`config.mk`:
```
export PLATFORM = ihp-sg13g2
export DESIGN_NAME = dff_share_arbiter
export DESIGN_NICKNAME = d
export VERILOG_FILES = /design/src/rtl/dff_share_pkg.sv /design/src/rtl/Dff.sv /design/src/rtl/dff_share_arbiter_rr.sv /design/src/rtl/dff_share_arbiter.sv
export SDC_FILE = /design/constraint.sdc
export NUM_CORES = 1
export LEC_CHECK = 0
export BUFFER_PORTS_ARGS = -buffer_cell sg13g2_buf_4
export CORE_AREA = 18 18 81 84
export CTS_BUF_LIST = sg13g2_buf_2
export CTS_CLUSTER_DIAMETER = 120
export CTS_CLUSTER_SIZE = 7
export DETAILED_ROUTE_END_ITERATION = 8
export DIE_AREA = 0 0 99 102
export GPL_ROUTABILITY_DRIVEN = 0
export PLACE_DENSITY = 0.73
export SLEW_MARGIN = 20
export SYNTH_ARGS = -nofsm -noshare
export SYNTH_HDL_FRONTEND = slang
export SYNTH_SLANG_ARGS = --single-unit
```
`constraint.sdc`:
```
create_clock -name clk -period 0.85 [get_ports clk]
set_input_delay 0.085 -clock clk [delete_from_list [all_inputs] [get_ports clk]]
set_output_delay 0.085 -clock clk [all_outputs]
set_load 0.02 [all_outputs]
```
`src/rtl/dff_share_pkg.sv`:
```
// Shared types and the round-robin pick function used by the register-sharing arbiters.
// rr_pick works on a fixed maximum width so that arbiters of any size up to RR_MAX_REQ can share it.
package dff_share_pkg;

    typedef enum logic {
        EMPTY = 1'b0,
        FULL  = 1'b1
    } state_e;

    localparam int RR_MAX_REQ = 32;
    localparam int RR_IDX_W   = $clog2(RR_MAX_REQ);

    // One-hot pick of the first set req bit, searching ptr, ptr+1, ... modulo nreq (ptr < nreq).
    function automatic logic [RR_MAX_REQ-1:0] rr_pick(
        input logic [RR_MAX_REQ-1:0] req,
        input int unsigned           ptr,
        input int unsigned           nreq
    );
        logic [RR_MAX_REQ-1:0] pick;
        logic                  found;
        int unsigned           idx;
        logic [RR_IDX_W-1:0]   sel;
        pick  = '0;
        found = 1'b0;
        for (int unsigned k = 0; k < RR_MAX_REQ; k++) begin
            idx = ptr + k;
            if (idx >= nreq) begin
                idx = idx - nreq;
            end
            sel = RR_IDX_W'(idx);
            if ((k < nreq) && !found && req[sel]) begin
                pick[sel] = 1'b1;
                found     = 1'b1;
            end
        end
        return pick;
    endfunction

endpackage

```
`src/rtl/Dff.sv`:
```
// Plain WIDTH-bit register with synchronous active-low clear; the team's storage primitive.
module Dff #(
    parameter int WIDTH = 1
) (
    input  logic             clk,
    input  logic             reset_n,
    input  logic [WIDTH-1:0] d,
    output logic [WIDTH-1:0] q
);

    always_ff @(posedge clk) begin
        if (!reset_n) begin
            q <= '0;
        end else begin
            q <= d;
        end
    end

endmodule

```
`src/rtl/dff_share_arbiter_rr.sv`:
```
// Purely combinational round-robin arbiter: one-hot grant from a request vector and a start pointer.
module rr_arbiter
    import dff_share_pkg::*;
#(
    parameter int NREQ = 4,
    parameter int IDW  = $clog2(NREQ)
) (
    input  logic [NREQ-1:0] req,
    input  logic [IDW-1:0]  ptr,
    output logic [NREQ-1:0] gnt
);

    logic [RR_MAX_REQ-1:0] req_ext;
    logic [RR_MAX_REQ-1:0] pick;
    logic                  unused_pick_hi;

    always_comb begin
        req_ext             = '0;
        req_ext[NREQ-1:0]   = req;
        pick                = rr_pick(req_ext, 32'(ptr), unsigned'(NREQ));
        gnt                 = pick[NREQ-1:0];
    end

    // Bits above NREQ are never set because the search never leaves the first NREQ slots.
    assign unused_pick_hi = ^pick[RR_MAX_REQ-1:NREQ];

endmodule

```
`src/rtl/dff_share_arbiter.sv`:
```
// One shared Dff register loaded by NREQ requesters in round-robin order and drained by a valid/ready reader.
// A full register can be read and reloaded on the same edge, so a streaming reader sees no bubbles.
module dff_share_arbiter
    import dff_share_pkg::*;
#(
    parameter int WIDTH = 8,
    parameter int NREQ  = 4,
    parameter int IDW   = $clog2(NREQ)
) (
    input  logic              clk,
    input  logic              reset_n,
    input  logic [NREQ-1:0]   req,
    input  logic [NREQ*WIDTH-1:0] wdata,
    output logic [NREQ-1:0]   gnt,
    output logic              rd_valid,
    input  logic              rd_ready,
    output logic [WIDTH-1:0]  rd_data,
    output logic [IDW-1:0]    rd_owner
);

    state_e                 state_q, state_d;
    logic [IDW-1:0]         ptr_q, ptr_d;
    logic [NREQ-1:0]        arb_gnt;
    logic                   accept;
    logic                   wr_fire;
    logic [IDW-1:0]         wr_idx;
    logic [WIDTH-1:0]       wr_word;
    logic [IDW+WIDTH-1:0]   store_d, store_q;

    rr_arbiter #(
        .NREQ (NREQ),
        .IDW  (IDW)
    ) u_arb (
        .req (req),
        .ptr (ptr_q),
        .gnt (arb_gnt)
    );

    // Grants are suppressed during reset and whenever the slot cannot take a word this cycle.
    always_comb begin
        accept  = (state_q == EMPTY) || rd_ready;
        gnt     = (reset_n && accept) ? arb_gnt : '0;
        wr_fire = |(req & gnt);
        wr_idx  = '0;
        wr_word = '0;
        for (int i = 0; i < NREQ; i++) begin
            if (gnt[i]) begin
                wr_idx  = IDW'(i);
                wr_word = wdata[i*WIDTH +: WIDTH];
            end
        end
    end

    always_comb begin
        store_d = wr_fire ? {wr_idx, wr_word} : store_q;
        state_d = state_q;
        ptr_d   = ptr_q;
        if (wr_fire) begin
            state_d = FULL;
            ptr_d   = (wr_idx == IDW'(NREQ-1)) ? '0 : wr_idx + 1'b1;
        end else if ((state_q == FULL) && rd_ready) begin
            state_d = EMPTY;
        end
    end

    always_ff @(posedge clk) begin
        if (!reset_n) begin
            state_q <= EMPTY;
            ptr_q   <= '0;
        end else begin
            state_q <= state_d;
            ptr_q   <= ptr_d;
        end
    end

    Dff #(
        .WIDTH (IDW + WIDTH)
    ) u_store (
        .clk     (clk),
        .reset_n (reset_n),
        .d       (store_d),
        .q       (store_q)
    );

    assign rd_valid = (state_q == FULL);
    assign rd_owner = store_q[IDW+WIDTH-1:WIDTH];
    assign rd_data  = store_q[WIDTH-1:0];

endmodule

```
* After elaboration in Yosys (flattened, before gate mapping)
Cells that the tools add are included.
Cells by class: equality and inequality tests 1, bitwise gates (word level) 5, multiplexer cells 38, magnitude comparators 12, reduce and logical (&&, ||, !) cells 15, add/subtract/negate cells 8
Operators by type and width (number):
- $ge A32 B3 Y1 const B | 3
- $mux W8 | 4
- $lt A5 B6 Y1 const B | 4
- $bmux W1 S5 | 4
- $demux W1 S5 | 4
- $ge A5 B1 Y1 const B | 4
- $mux W4 | 5
- $mux W5 | 4
- $sub A5 B3 Y5 const B | 3
- $mux W1 | 14
- $or A4 B4 Y4 | 3
- $logic_and A1 B1 Y1 | 9
- $add A2 B2 Y3 const B | 2
- $mux W2 | 3
- $and A4 B4 Y4 | 1
- $reduce_or A4 Y1 | 1
- $sub A2 B3 Y4 const B | 1
- $add A2 B1 Y3 const B | 1
- $ge A2 B3 Y1 const B | 1
- $logic_not A1 Y1 | 3
- $add A2 B1 Y2 const B | 1
- $eq A2 B2 Y1 const B | 1
- $reduce_bool A2 Y1 | 1
- $logic_or A1 B1 Y1 | 1
- $not A1 Y1 | 1
Word-level totals: register bits 13, output and inout port bits 15, word-level logic and storage cells 82

* Depth between registers and ports, before layout
Gate-level depths: netlist of the first run.
depth after elaboration 20, gate-level depth with buffers 7, mapped depth without buffers 5

* By module
A second synthesis of the first run with hierarchy kept.
Unflattened totals: cell total of the unflattened synthesis 136, area, all modules 1877.3 µm²
Modules (own cells, without submodules):
- dff_share_arbiter | times used 1, seq. area each 147.0 µm², area an instance 1095.3 µm², cells each 92
- Dff | times used 1, seq. area each 489.9 µm², area an instance 587.9 µm², cells each 21
- rr_arbiter | times used 1, seq. area each 0.0 µm², area an instance 194.1 µm², cells each 23

* Least setup slack after synthesis of the first run
OpenSTA, ideal clock, no wires.
path type register to register, from register state_q, in the netlist rd_valid, to register u_store.q[0], buffers on the path 2, stages on the path, launching flop included 8, data arrival time 0.772 ns, library setup time 0.125 ns, path slack -0.047 ns, cell sequence dfrbpq_1 nand2b_1 and2_1 buf_2 nand2b_1 buf_4 a221oi_1 a21oi_1
Between the ends: cells in the longest elaborated chain, start to end 8
RTL lines:
- start: declaration | line dff_share_arbiter.sv:21 | state_e state_q, state_d;
- start signal: assignment | line dff_share_arbiter.sv:71 | state_q <= state_d;
- $not A1 Y1 * | line dff_share_arbiter.sv:41 | accept = (state_q == EMPTY) || rd_ready;
- $logic_or A1 B1 Y1 * | line dff_share_arbiter.sv:41
- $logic_and A1 B1 Y1 * | line dff_share_arbiter.sv:42 | gnt = (reset_n && accept) ? arb_gnt : '0;
- $mux W4 * | line dff_share_arbiter.sv:42
- $mux W8 (4 in series) | line dff_share_arbiter.sv:47 | if (gnt[i]) begin
- end signal: assignment | line Dff.sv:13 | q <= '0;
- end signal: assignment | line Dff.sv:15 | q <= d;
- end: declaration | line Dff.sv:8 | output logic [WIDTH-1:0] q
Every way passes the cells marked *; elsewhere a longest branch is shown, timed or not. A chain may end at the register's enable or synchronous reset.

* Worst setup path in the final report of the first run
from register ptr_q[1], to register u_store.q[9]
Between the ends: cells in the longest elaborated chain, start to end 17
RTL lines:
- start: declaration | line dff_share_arbiter.sv:22 | logic [IDW-1:0] ptr_q, ptr_d;
- start signal: assignment | line dff_share_arbiter.sv:72 | ptr_q <= ptr_d;
- branches (longest 13 deep; another with $ge A32 B3 Y1)
- $mux W4 * | line dff_share_pkg.sv:31 | if ((k < nreq) && !found && req[sel]) begin
- $mux W4 * | line dff_share_arbiter.sv:42
- $and A4 B4 Y4 / $mux W2 (equally long branches) | line dff_share_arbiter.sv:43, dff_share_arbiter.sv:47
- $reduce_or A4 Y1 / $mux W2 (equally long branches) | line dff_share_arbiter.sv:43, dff_share_arbiter.sv:47
Every way passes the cells marked *. The select of a mux whose other input is x is not followed.

==> summary.txt, run 1 <==
Status
  – Status: complete, but fails checks
  – Failing checks: negative setup slack

Layout
  – Layout area overhead: 85.2%
  – Area occupied by multi-input gates: 806 um^2
  – Diode count: 0
  – Register Area: 640 um^2
  – Post-layout util: 0.696
  – Final instance area: around 0.0028 mm^2
  – NumNets Final: ~250
  – Fraction of layout cells with a size suffix above 1: 0.408
  – Layout fillers: between 150 and 200

Floorplanning
  – I/O pins: 54
  – Tap Count: 0
  – Core area: 0.00401 mm^2
  – Starting density of the core: 0.376
  – Chip Height: approximately 100 um
  – Width of the die: 99 um
  – Die ar.: about 0.010 mm^2
  – # rows: 17

Placed design
  – Final HPWL from detailed placement: between 4000 and 5000 um
  – Cell Area, Placed: ~0.0026 mm^2
  – Port-buffer cells: 53

Global routing
  – Largest net degree at the start of global routing: 9
  – First-pass GRT wire length: roughly 8000 um
  – Metal4 Use GR: 0
  – Metal3 Track Usage GR: 0.119
  – Grt peak-use layer: Metal2
  – Metal2 Resource Use GR: 0.178
  – Initial antenna violation count: 0
  – Total track usage: 0.0727
  – Total gr overflow: 0
  – Vias in the first global route: between 1000 and 1500

Drt
  – DRT Pass-1 Iters: 4
  – DR vias: roughly 1200
  – DR WL Metal3: around 2400 um
  – ANT nets after route: 0
  – DRC: 0
  – Metal2 Wirelength: between 2000 and 2500 um
  – Routed wire per std cell: ~25 um
  – Metal4 WL post-DR: ~200 um
  – Initial DRC Count: 133
  – Total routed wirelength: roughly 5100 um
  – Drt via density: roughly 5.7

Critical path
  – Critical Path AT: 1140 ps
  – Startpoint types: flop
  – Worst-path maximum fanout: 6
  – Slowest CP cell: dfrbpq_2
  – Crit-path cells: buf_1 -> nor2b_1 -> o21ai_1 -> buf_1 -> nand2_2 -> buf_4 -> o21ai_1 -> a21oi_1
  – Crit Path Class: flop to flop
  – CP Data Required Time: 920 ps
  – Largest stage delay, worst path: roughly 230 ps
  – Worst Setup End Kind: flop

Power
  – Power Internal: 0.00123 W
  – Combinational share of power: 0.303
  – Psw: 0.000381 W
  – Cell Pwr Density: roughly 580 mW/mm^2
  – Clock power share: 0.136
  – Total power: ~0.0016 W
  – LEAKAGE: approximately 100 nW
  – Worst IR drop on VDD: around 6400 uV
  – Sequential share of power: 0.561
  – Sw Share: 0.237

STA
  – Max-fanout violation count: 0
  – Worst Tran Pin Value: around 220 ps
  – Setup WS post-layout: -226 ps
  – Fin. max-slew vios: 0
  – Period minus WS final: approximately 1100 ps
  – Max Freq: approximately 930 MHz
  – Setup Skew: 12.3 ps
  – Unrepaired setup endpoints after global routing: yes
  – Final Hold Fails: 0
  – Tcrit/Tclk final: 1.27
  – Final Setup Violations: 16
  – Slew HR: 0.914

Logic synthesis
  – Post-synthesis cell area: between 0.0015 and 0.002 mm^2
  – Post-Synthesis Cells: ~100
  – Sequential-to-total area share from yosys stat: 0.422
  – Dominant cells by area after synthesis: dfrbpq_1 (42%), o21ai_1 (9.6%), a21oi_1 (9.0%), a221oi_1 (8.7%), a22oi_1 (5.8%)
  – Largest family of logic cells by synthesized area: compound AO/OA/AOI/OAI gates
  – #FFs+latches synth: 13
  – Mux share of post-synthesis cell area: 0
  – Syn Area/Cell: between 10 and 15 um^2
  – Area share of the largest cell type after synthesis: 0.422
  – Netlist cell types: 24
  – Top_reg_cell synth: dfrbpq_1
  – XOR/XNOR Fraction of Synth Area: 0
  – Simple-Gate Fraction of Synth Area: 0.159
  – Synth top cells by count: o21ai_1 (16), a21oi_1 (15), dfrbpq_1 (13), a221oi_1 (9), a22oi_1 (8)
  – Ys Warns: 1
  – Most frequent cell after synthesis: o21ai_1
  – Post-synthesis compound-gate area fraction: 0.357
  – Post-synth top area cell: dfrbpq_1

Flow run
  – Number of max-cap violations: 0

Clocking
  – CTS buffer count: 3
  – Clk sinks: 13
  – Worst-case clock buffer depth: 2
  – H-tree depth: 1
  – Hold buffer count at CTS: 0
  – CTS tree: built
  – Worst skew pair latency: 190 ps
  – Register clock-pin slew on the reported worst setup and hold paths: ~90 ps
  – Clock root buffer: buf_2

Worst hold path
  – Worst Hold Class: input port to flop
final timing paths:
kind	from	end	slack, ps	cells after the start
max	ptr_q[1]	u_store.q[9]	-230	8
min	wdata[19]	u_store.q[3]	90	3
max reg2reg	ptr_q[1]	u_store.q[9]	-230	8
min reg2reg	u_store.q[9]	u_store.q[9]	310	2
metal layers:
layer,part of all wire,vias to the layer above
Metal5,0,-
Metal4,0.039,0
Metal3,0.47,43
Metal2,0.49,545
Metal1,-,584
layout by cell type, fill, tap and decap left out:
master / n
nand4_1: 1
inv_1: 5
nand2_1: 4
o21ai_1: 16
a21oi_2: 4
a221oi_1: 9
nor2_2: 2
buf_2: 12
a22oi_1: 8
nor2_1: 3
a21o_1: 2
nand2b_1: 3
tiehi: 13
dfrbpq_2: 2
a21oi_1: 12
or2_1: 1
nor2b_1: 4
buf_4: 53
nand3_1: 1
nand2_2: 3
nor3_2: 1
dfrbpq_1: 11
and2_1: 4
buf_8: 7
buf_1: 25
logic make-up after synthesis:
| kind of cell | count (synthesis) |
|---|---|
| DFF | 13 |
| and+or+nand+nor | 27 |
| AOI/OAI and AO/OA | 51 |
| other | 1 |
| buffers and inverters | 9 |
registers in the layout, summed over array words and instances, names as in the netlist:
| signal | count |
|---|---|
| rd_valid | 1 |
| u_store.q | 10 |
| ptr_q | 2 |
cell type report:
cell class	count	share of cell area
Sequential cell	13	0.229
Multi-Input combinational cell	78	0.288
Tie cell	13	0.0338
Clock buffer	3	0.00975
Timing Repair Buffer	94	0.429
Clock inverter	1	0.00195
Inverter	4	0.00780
metrics by stage:
stage	hold slack (ps)	setup TNS, ps	std cells	worst slack (ps)
3_3_place_gp	287	-1220	192	-117
3_5_place_dp	291	-1530	192	-142
5_1_grt	88.2	-4200	206	-307
4_1_cts	89.7	-2760	204	-190
2_1_floorplan	220	-192	113	-23.3
6_report	86.4	-3120	206	-226
timing repair:
| action | in CTS | in global routing |
|---|---|---|
| endpoints found under the setup margin | 16 | 16 |
| gates cloned | 0 | 0 |
| gates resized for setup | 14 | 5 |
| setup buffers | 8 | 2 |
| hold endpoints to repair | 0 | 0 |
| pin swaps | 6 | 14 |
critical path, delay by kind of cell (launching register included):
family / cells / cell delay [ps]
AOI/OAI and AO/OA: 3 / 340
buffers and inverters: 3 / 290
DFF: 1 / 230
and+or+nand+nor: 2 / 90
power by group through the flow:
stage / Clock [W] / Sequential [W] / Combinational, W
floorplan: 0 / 0.000940 / 0.000164
global placement: 0 / 0.000918 / 0.000427
detailed placement: 0 / 0.000919 / 0.000433
CTS: 0.000222 / 0.000901 / 0.000467
global route: 0.000240 / 0.000903 / 0.000524
finish: 0.000218 / 0.000901 / 0.000487
Note: power is estimated with default switching activity, not from simulation.
==> run 2: changes to the inputs <==
ABC_AREA = 1   (was not set)
CORE_AREA = not set   (was 18 18 81 84)
CORE_MARGIN = 18   (was not set)
CORE_UTILIZATION = 47   (was not set)
DIE_AREA = not set   (was 0 0 99 102)
PLACE_DENSITY = 0.79   (was 0.73)
==> run 2 against run 1 <==
Compared with the run above: the run still ends with negative setup slack unresolved; count of clock-buffer cells in the layout stayed put; combinational power rose to 6.6 times the previous value; clock skew shrank 4.2 ps; setup slack worse by 460 ps; largest power group is now combinational cells; wire length is 20% higher; flip-flop and latch count is the same.
==> summary.txt, run 2 <==
Status
  – Status: complete, but fails checks
  – Failing checks: negative setup slack

Floorplanning
  – Die ar.: 0.0111 mm^2 (+9.9%)
  – I/O pins: 54 (unchanged)
  – Starting density of the core: 0.484 (+0.108)
  – Tap Count: 0 (unchanged)
  – Core area: 0.00467 mm^2 (+16%)
  – # rows: 18 (+1)
  – Width of the die: 105 um (+6.4%)
  – Chip Height: 105 um (+3.3%)

Power
  – Cell Pwr Density: 1260 mW/mm^2 (+120%)
  – Total power: 0.00467 W (+190%)
  – Psw: 0.00192 W (+400%)
  – Sw Share: 0.410 (+0.173)
  – Clock power share: 0.043 (-0.093)
  – Power Internal: 0.00275 W (+120%)
  – Sequential share of power: 0.267 (-0.294)
  – LEAKAGE: 93.1 nW (-9.4%)
  – Combinational share of power: 0.691 (+0.388)
  – Worst IR drop on VDD: 10100 uV (+58%)

Global routing
  – Initial antenna violation count: 0 (unchanged)
  – Vias in the first global route: 1577 (+33%)
  – Total gr overflow: 0 (unchanged)
  – Total track usage: 0.0792 (+0.00647)
  – First-pass GRT wire length: 9700 um (+22%)
  – Largest net degree at the start of global routing: 9 (unchanged)

Logic synthesis
  – #FFs+latches synth: 13 (unchanged)
  – Area share of the largest cell type after synthesis: 0.282 (-0.141)
  – Ys Warns: 1 (unchanged)
  – Post-synth top area cell: dfrbpq_1
  – Netlist cell types: 19 (-21%)
  – Syn Area/Cell: 11.8 um^2 (-21%)
  – Dominant cells by area after synthesis: dfrbpq_1 (28%), nand3_1 (18%), nand2_1 (13%), nand2_2 (10%), a21oi_2 (7.1%)
  – Most frequent cell after synthesis: nand3_1
  – Top_reg_cell synth: dfrbpq_1
  – Synth top cells by count: nand3_1 (44), nand2_1 (42), nand2_2 (21), nor2_1 (19)
  – Sequential-to-total area share from yosys stat: 0.282 (-0.141)
  – Post-synthesis cell area: 0.00226 mm^2 (+50%)
  – Post-Synthesis Cells: 192 (+90%)

STA
  – Period minus WS final: 1530 ps (+458 ps)
  – Fin Setup TNS: -10850 ps (-7730 ps)
  – Final Setup Violations: 17 (+1)
  – Setup Skew: 8.07 ps (-4.19 ps)
  – Fin. max-slew vios: 0 (unchanged)
  – Tcrit/Tclk final: 1.80 (+0.539)
  – Final Hold Fails: 0 (unchanged)
  – Max-fanout violation count: 0 (unchanged)
  – Unrepaired setup endpoints after global routing: yes
  – Slew HR: 0.911 (-0.00270)
  – Max Freq: 652 MHz (-30%)
  – Worst Tran Pin Value: 223 ps (+6.77 ps)
  – Setup WS post-layout: -684 ps (-458 ps)

Layout
  – Max reg flops: 10 (unchanged)
  – NumNets Final: 342 (+39%)
  – Layout area overhead: 63.6%
  – Final instance area: 0.00370 mm^2 (+32%)
  – Largest Register: u_store.q
  – Diode count: 0 (unchanged)
  – Fraction of layout cells with a size suffix above 1: 0.470 (+0.0624)
  – Most common cell after layout, fill and taps aside: buf_4
  – Most frequent cells in the layout: buf_4 (52), nand3_1 (44), nand2_1 (33)

Clocking
  – H-tree depth: 1 (unchanged)
  – Worst-case clock buffer depth: 2 (unchanged)
  – Hold buffer count at CTS: 0 (unchanged)
  – Register clock-pin slew on the reported worst setup and hold paths: 80 ps (about the same)
  – Clock root buffer: buf_2
  – Worst skew pair latency: 180 ps (about the same)
  – CTS buffer count: 3 (unchanged)
  – CTS tree: built
  – Clk sinks: 13 (unchanged)

Drt
  – ANT nets after route: 0 (unchanged)
  – DR WL Metal3: 2490 um (+3.1%)
  – Metal2 Wirelength: 3400 um (+37%)
  – Routed wire per std cell: 20.3 um (-18%)
  – DRT Pass-1 Iters: 4 (unchanged)
  – Drt via density: 5.17 (-9.1%)
  – Initial DRC Count: 97 (-27%)
  – DR vias: 1562 (+33%)
  – Metal4 WL post-DR: 247 um (+24%)
  – Total routed wirelength: 6140 um (+20%)
  – DRC: 0 (unchanged)

Critical path
  – Startpoint types: flop
  – Worst Setup End Kind: output pin
  – CP Data Required Time: 760 ps (-160 ps)
  – Worst-path maximum fanout: 7 (+1)
  – Crit Path Class: flop to output pin
  – Critical Path AT: 1450 ps (+310 ps)

Placed design
  – Final HPWL from detailed placement: 4870 um (+21%)
  – Port-buffer cells: 53 (unchanged)
  – Cell Area, Placed: 0.00344 mm^2 (+33%)

Worst hold path
  – Worst Hold Class: input port to flop

Flow run
  – Number of max-cap violations: 0 (unchanged)
[run 2: cell count changes after synthesis, sizes merged, moves of 4 or more]
cell | before | now
nand2 | 7 | 63
nor2 | 5 | 23
a221oi | 9 | 0
o21ai | 16 | 0
buf | 5 | 11
nor2b | 4 | 0
nand3 | 1 | 44
inv | 4 | 15
a22oi | 8 | 0
[run 2: metal layers]
| metal | vias to the layer above | track usage | part of all wire |
|---|---|---|---|
| Metal2 | 664 | 0.210 | 0.55 |
| Metal4 | 0 | 0.00178 | 0.040 |
| Metal1 | 837 | - | - |
| Metal5 | - | 0 | 0 |
| Metal3 | 61 | 0.117 | 0.41 |
[run 2: cell families (layout without fill, tap and decap cells)]
group                     after synthesis  after routing  share of synthesized area
other                                   1             13                    0.00321
AOI/OAI and AO/OA                      18             18                     0.0988
DFF                                    13             13                      0.282
and+or+nand+nor                       133            133                      0.505
buffers and inverters                  26            124                      0.104
xor gates and xnor gates                1              1                    0.00643
[run 2: metrics by stage]
step	setup WS [ps]	hold WS, ps	std cells	utilization
2_1_floorplan	-465	220	204	-
4_1_cts	-594	154	296	0.774
6_report	-684	158	302	0.791
5_1_grt	-786	147	302	0.791
3_3_place_gp	-553	292	287	0.736
3_5_place_dp	-612	294	287	0.736
[run 2: layout make-up]
cell class / count / area, um^2
fillers: 218 / 974
multi-input cells: 152 / 1470
clock buffers: 3 / 27.2
clock inverters: 1 / 5.44
repair buffers: 105 / 1370
tie cells: 13 / 94.3
flip-flops and latches: 13 / 639
inverters: 15 / 96.2
[run 2: worst max-delay path, cell delays in order, from the launching register on]
cell      delay (ps)
dfrbpq_2         240
buf_8            100
xnor2_1          110
nand2_1           60
nand2_2           70
nor2_2           140
buf_1            120
nand3_1          100
nand3_1           90
nand2_2           70
buf_1             80
inv_2             40
buf_8             80
[run 2: worst paths after layout]
check,start,end,slack (ps),cells past startpoint
worst max-delay path,ptr_q[0],gnt[2],-680,12
worst min-delay path,rd_ready,rd_valid,160,4
worst max register to register,ptr_q[0],u_store.q[7],-660,14
worst min register to register,u_store.q[8],u_store.q[8],310,2
[run 2: timing repair]
| action | 4_1_cts | 5_1_grt |
|---|---|---|
| resized for setup | 25 | 8 |
| setup endpoints to repair | 17 | 17 |
| pin swaps | 36 | 9 |
| setup buffers | 7 | 6 |
| cloned | 0 | 0 |
[run 2: power by group through the flow]
stage / clock [W] / sequential [W] / combinational [W]
floorplan: 0 / 0.00132 / 0.00160
global placement: 0 / 0.00125 / 0.00277
detailed placement: 0 / 0.00126 / 0.00281
CTS: 0.000199 / 0.00124 / 0.00307
global route: 0.000229 / 0.00126 / 0.00350
finish: 0.000200 / 0.00125 / 0.00323
==> run 3: changes to the inputs <==
REMOVE_ABC_BUFFERS = 1   (was not set)
==> run 3 against run 2 <==
Compared with the run above: total power increased by 7.7%; setup slack improved by 12 ps; critical path depth increased by 4; largest cell class unchanged; largest power group unchanged; final area increased by 1.6%; the run still ends with negative setup slack unresolved; cell count increased by 0.33%; clock power increased by 14%; global-route usage increased by 0.42 points.
==> summary.txt, run 3 (synthesis results as in run 2) <==
Flow run
  – Number of max-cap violations: 0 (unchanged)

STA
  – Tcrit/Tclk final: 1.79 (-0.0139)
  – Max Freq: 657 MHz (+0.78%)
  – Setup Skew: 5.35 ps (-2.72 ps)
  – Worst Tran Pin Value: 236 ps (+13.1 ps)
  – Slew HR: 0.906 (-0.00521)
  – Final Setup Violations: 17 (unchanged)
  – Period minus WS final: 1520 ps (-11.8 ps)
  – Unrepaired setup endpoints after global routing: yes
  – Final hold slack: 175 ps (+16.5 ps)
  – Final Hold Fails: 0 (unchanged)
  – Max-fanout violation count: 0 (unchanged)
  – Setup WS post-layout: -672 ps (+11.8 ps)
  – Fin. max-slew vios: 0 (unchanged)

Critical path
  – Critical Path AT: 1590 ps (+140 ps)
  – Worst Setup End Kind: flop
  – Largest delay share family, worst path: simple AND/OR/NAND/NOR gates
  – Largest stage delay, worst path: 230 ps (about the same)
  – Crit Path Class: flop to flop
  – Startpoint types: flop
  – Buffers and inverters on the worst path: 4 (-1)
  – Slowest CP cell: dfrbpq_2
  – Worst Reg2Reg Path Length in Cells: 16 (+2)
  – Number of cells on the critical path: 16 (+4)
  – Cell mode on critical path: nand2_2
  – Crit-path cells: buf_8 -> inv_8 -> nand2_2 -> buf_1 -> a21oi_2 -> nor2_1 -> nand2_1 -> nand2_2 -> nand2_1 -> nand3_1 -> nand2_2 -> nand2_2 -> nor2_2 -> buf_8 -> nand2_2 -> a21oi_2
  – Worst-path maximum fanout: 8 (+1)
  – CP Data Required Time: 920 ps (+160 ps)

Power
  – LEAKAGE: 94.5 nW (+1.5%)
  – Worst IR drop on VDD: 9600 uV (-4.6%)
  – Cell Pwr Density: 1340 mW/mm^2 (+6.0%)
  – Total power: 0.00503 W (+7.7%)

Layout
  – Layout area overhead: 66.3%
  – Post-layout util: 0.804 (+0.0128)
  – Most common cell after layout, fill and taps aside: buf_4
  – Diode count: 0 (unchanged)
  – Fraction of layout cells with a size suffix above 1: 0.505 (+0.0348)
  – NumNets Final: 343 (+0.29%)
  – Max reg flops: 10 (unchanged)
  – Fin cells: 303 (+0.33%)
  – Most frequent cells in the layout: buf_4 (49), nand3_1 (44), nand2_2 (41)
  – Largest Register: u_store.q

Clocking
  – Worst skew pair latency: 190 ps (about the same)
  – Worst-case clock buffer depth: 2 (unchanged)
  – H-tree depth: 1 (unchanged)
  – Clock root buffer: buf_2
  – Hold buffer count at CTS: 0 (unchanged)
  – Register clock-pin slew on the reported worst setup and hold paths: 90 ps (about the same)
  – CTS buffer count: 3 (unchanged)
  – Clk sinks: 13 (unchanged)
  – CTS tree: built

Drt
  – Drt via density: 5.24 (+1.3%)
  – DR vias: 1587 (+1.6%)
  – ANT nets after route: 0 (unchanged)
  – Metal2 Wirelength: 3760 um (+11%)
  – Metal4 WL post-DR: 323 um (+31%)
  – Routed wire per std cell: 21.8 um (+7.3%)
  – Initial DRC Count: 69 (-29%)
  – DR WL Metal3: 2520 um (+1.2%)
  – Total routed wirelength: 6610 um (+7.7%)
  – DRT Pass-1 Iters: 4 (unchanged)
  – DRC: 0 (unchanged)

Floorplanning
  – Chip Height: 105 um (unchanged)
  – Core area: 0.00467 mm^2 (unchanged)
  – I/O pins: 54 (unchanged)
  – Die ar.: 0.0111 mm^2 (unchanged)
  – Tap Count: 0 (unchanged)
  – # rows: 18 (unchanged)
  – Width of the die: 105 um (unchanged)
  – Starting density of the core: 0.484 (unchanged)

Worst hold path
  – Hold Path Cell Cnt: 5 (+1)
  – Worst Hold Class: input port to flop

Placed design
  – Final HPWL from detailed placement: 4890 um (+0.36%)
  – Port-buffer cells: 53 (unchanged)
  – Placed instance count: 289 (+0.70%)
  – Pre-CTS setup slack: -586 ps (+26.3 ps)

Status
  – Failing checks: negative setup slack
  – Status: complete, but fails checks

Global routing
  – Total track usage: 0.0834 (+0.00421)
  – Largest net degree at the start of global routing: 9 (unchanged)
  – Vias in the first global route: 1571 (-0.38%)
  – First-pass GRT wire length: 10100 um (+4.5%)
  – Total gr overflow: 0 (unchanged)
  – Initial antenna violation count: 0 (unchanged)
==> run 3: area by class of cell <==
cell class,count,area (um^2)
Sequential cell,13,640
Multi-Input combinational cell,152,1500
Inverter,15,118
Clock inverter,1,5.44
Tie cell,13,94.3
Clock buffer,3,27.2
Timing Repair Buffer,106,1370
Fill cell,201,914
==> run 3: worst paths after layout <==
| kind | from | end | slack (ps) |
|---|---|---|---|
| max | ptr_q[0] | u_store.q[2] | -670 |
| min | wdata[22] | u_store.q[6] | 170 |
| max reg2reg | ptr_q[0] | u_store.q[2] | -670 |
| min reg2reg | u_store.q[3] | u_store.q[3] | 320 |
==> run 3: worst min-delay path: stages <==
cell     delay (ps)
buf_4            60
nand3_1          40
nand2_1          50
nor2_2           60
a21oi_2          50
==> run 3: metrics by stage <==
stage | area (um^2) | setup TNS (ps)
after floorplan | 2200 | -11040
after global placement | 3340 | -8930
after detailed placement | 3340 | -9180
after CTS | 3620 | -9650
after global routing | 3760 | -13410
final | 3760 | -10830
==> run 3: per-layer routing <==
layer / global-route usage / share of wire / up-vias
Metal5: 0 / 0 / -
Metal4: 0.00268 / 0.049 / 0
Metal3: 0.111 / 0.38 / 59
Metal2: 0.237 / 0.57 / 692
Metal1: - / - / 836
==> run 3: report_power, final <==
part	switching [W]	internal (W)
registers	0.000109	0.00112
clock network	0.000153	0.0000754
logic	0.00180	0.00177
total	0.00206	0.00297
==> run 3: what timing repair did <==
item | 4_1_cts | 5_1_grt
setup endpoints to repair | 17 | 17
pin swaps | 16 | 26
setup buffers | 8 | 5
gates resized for setup | 46 | 20
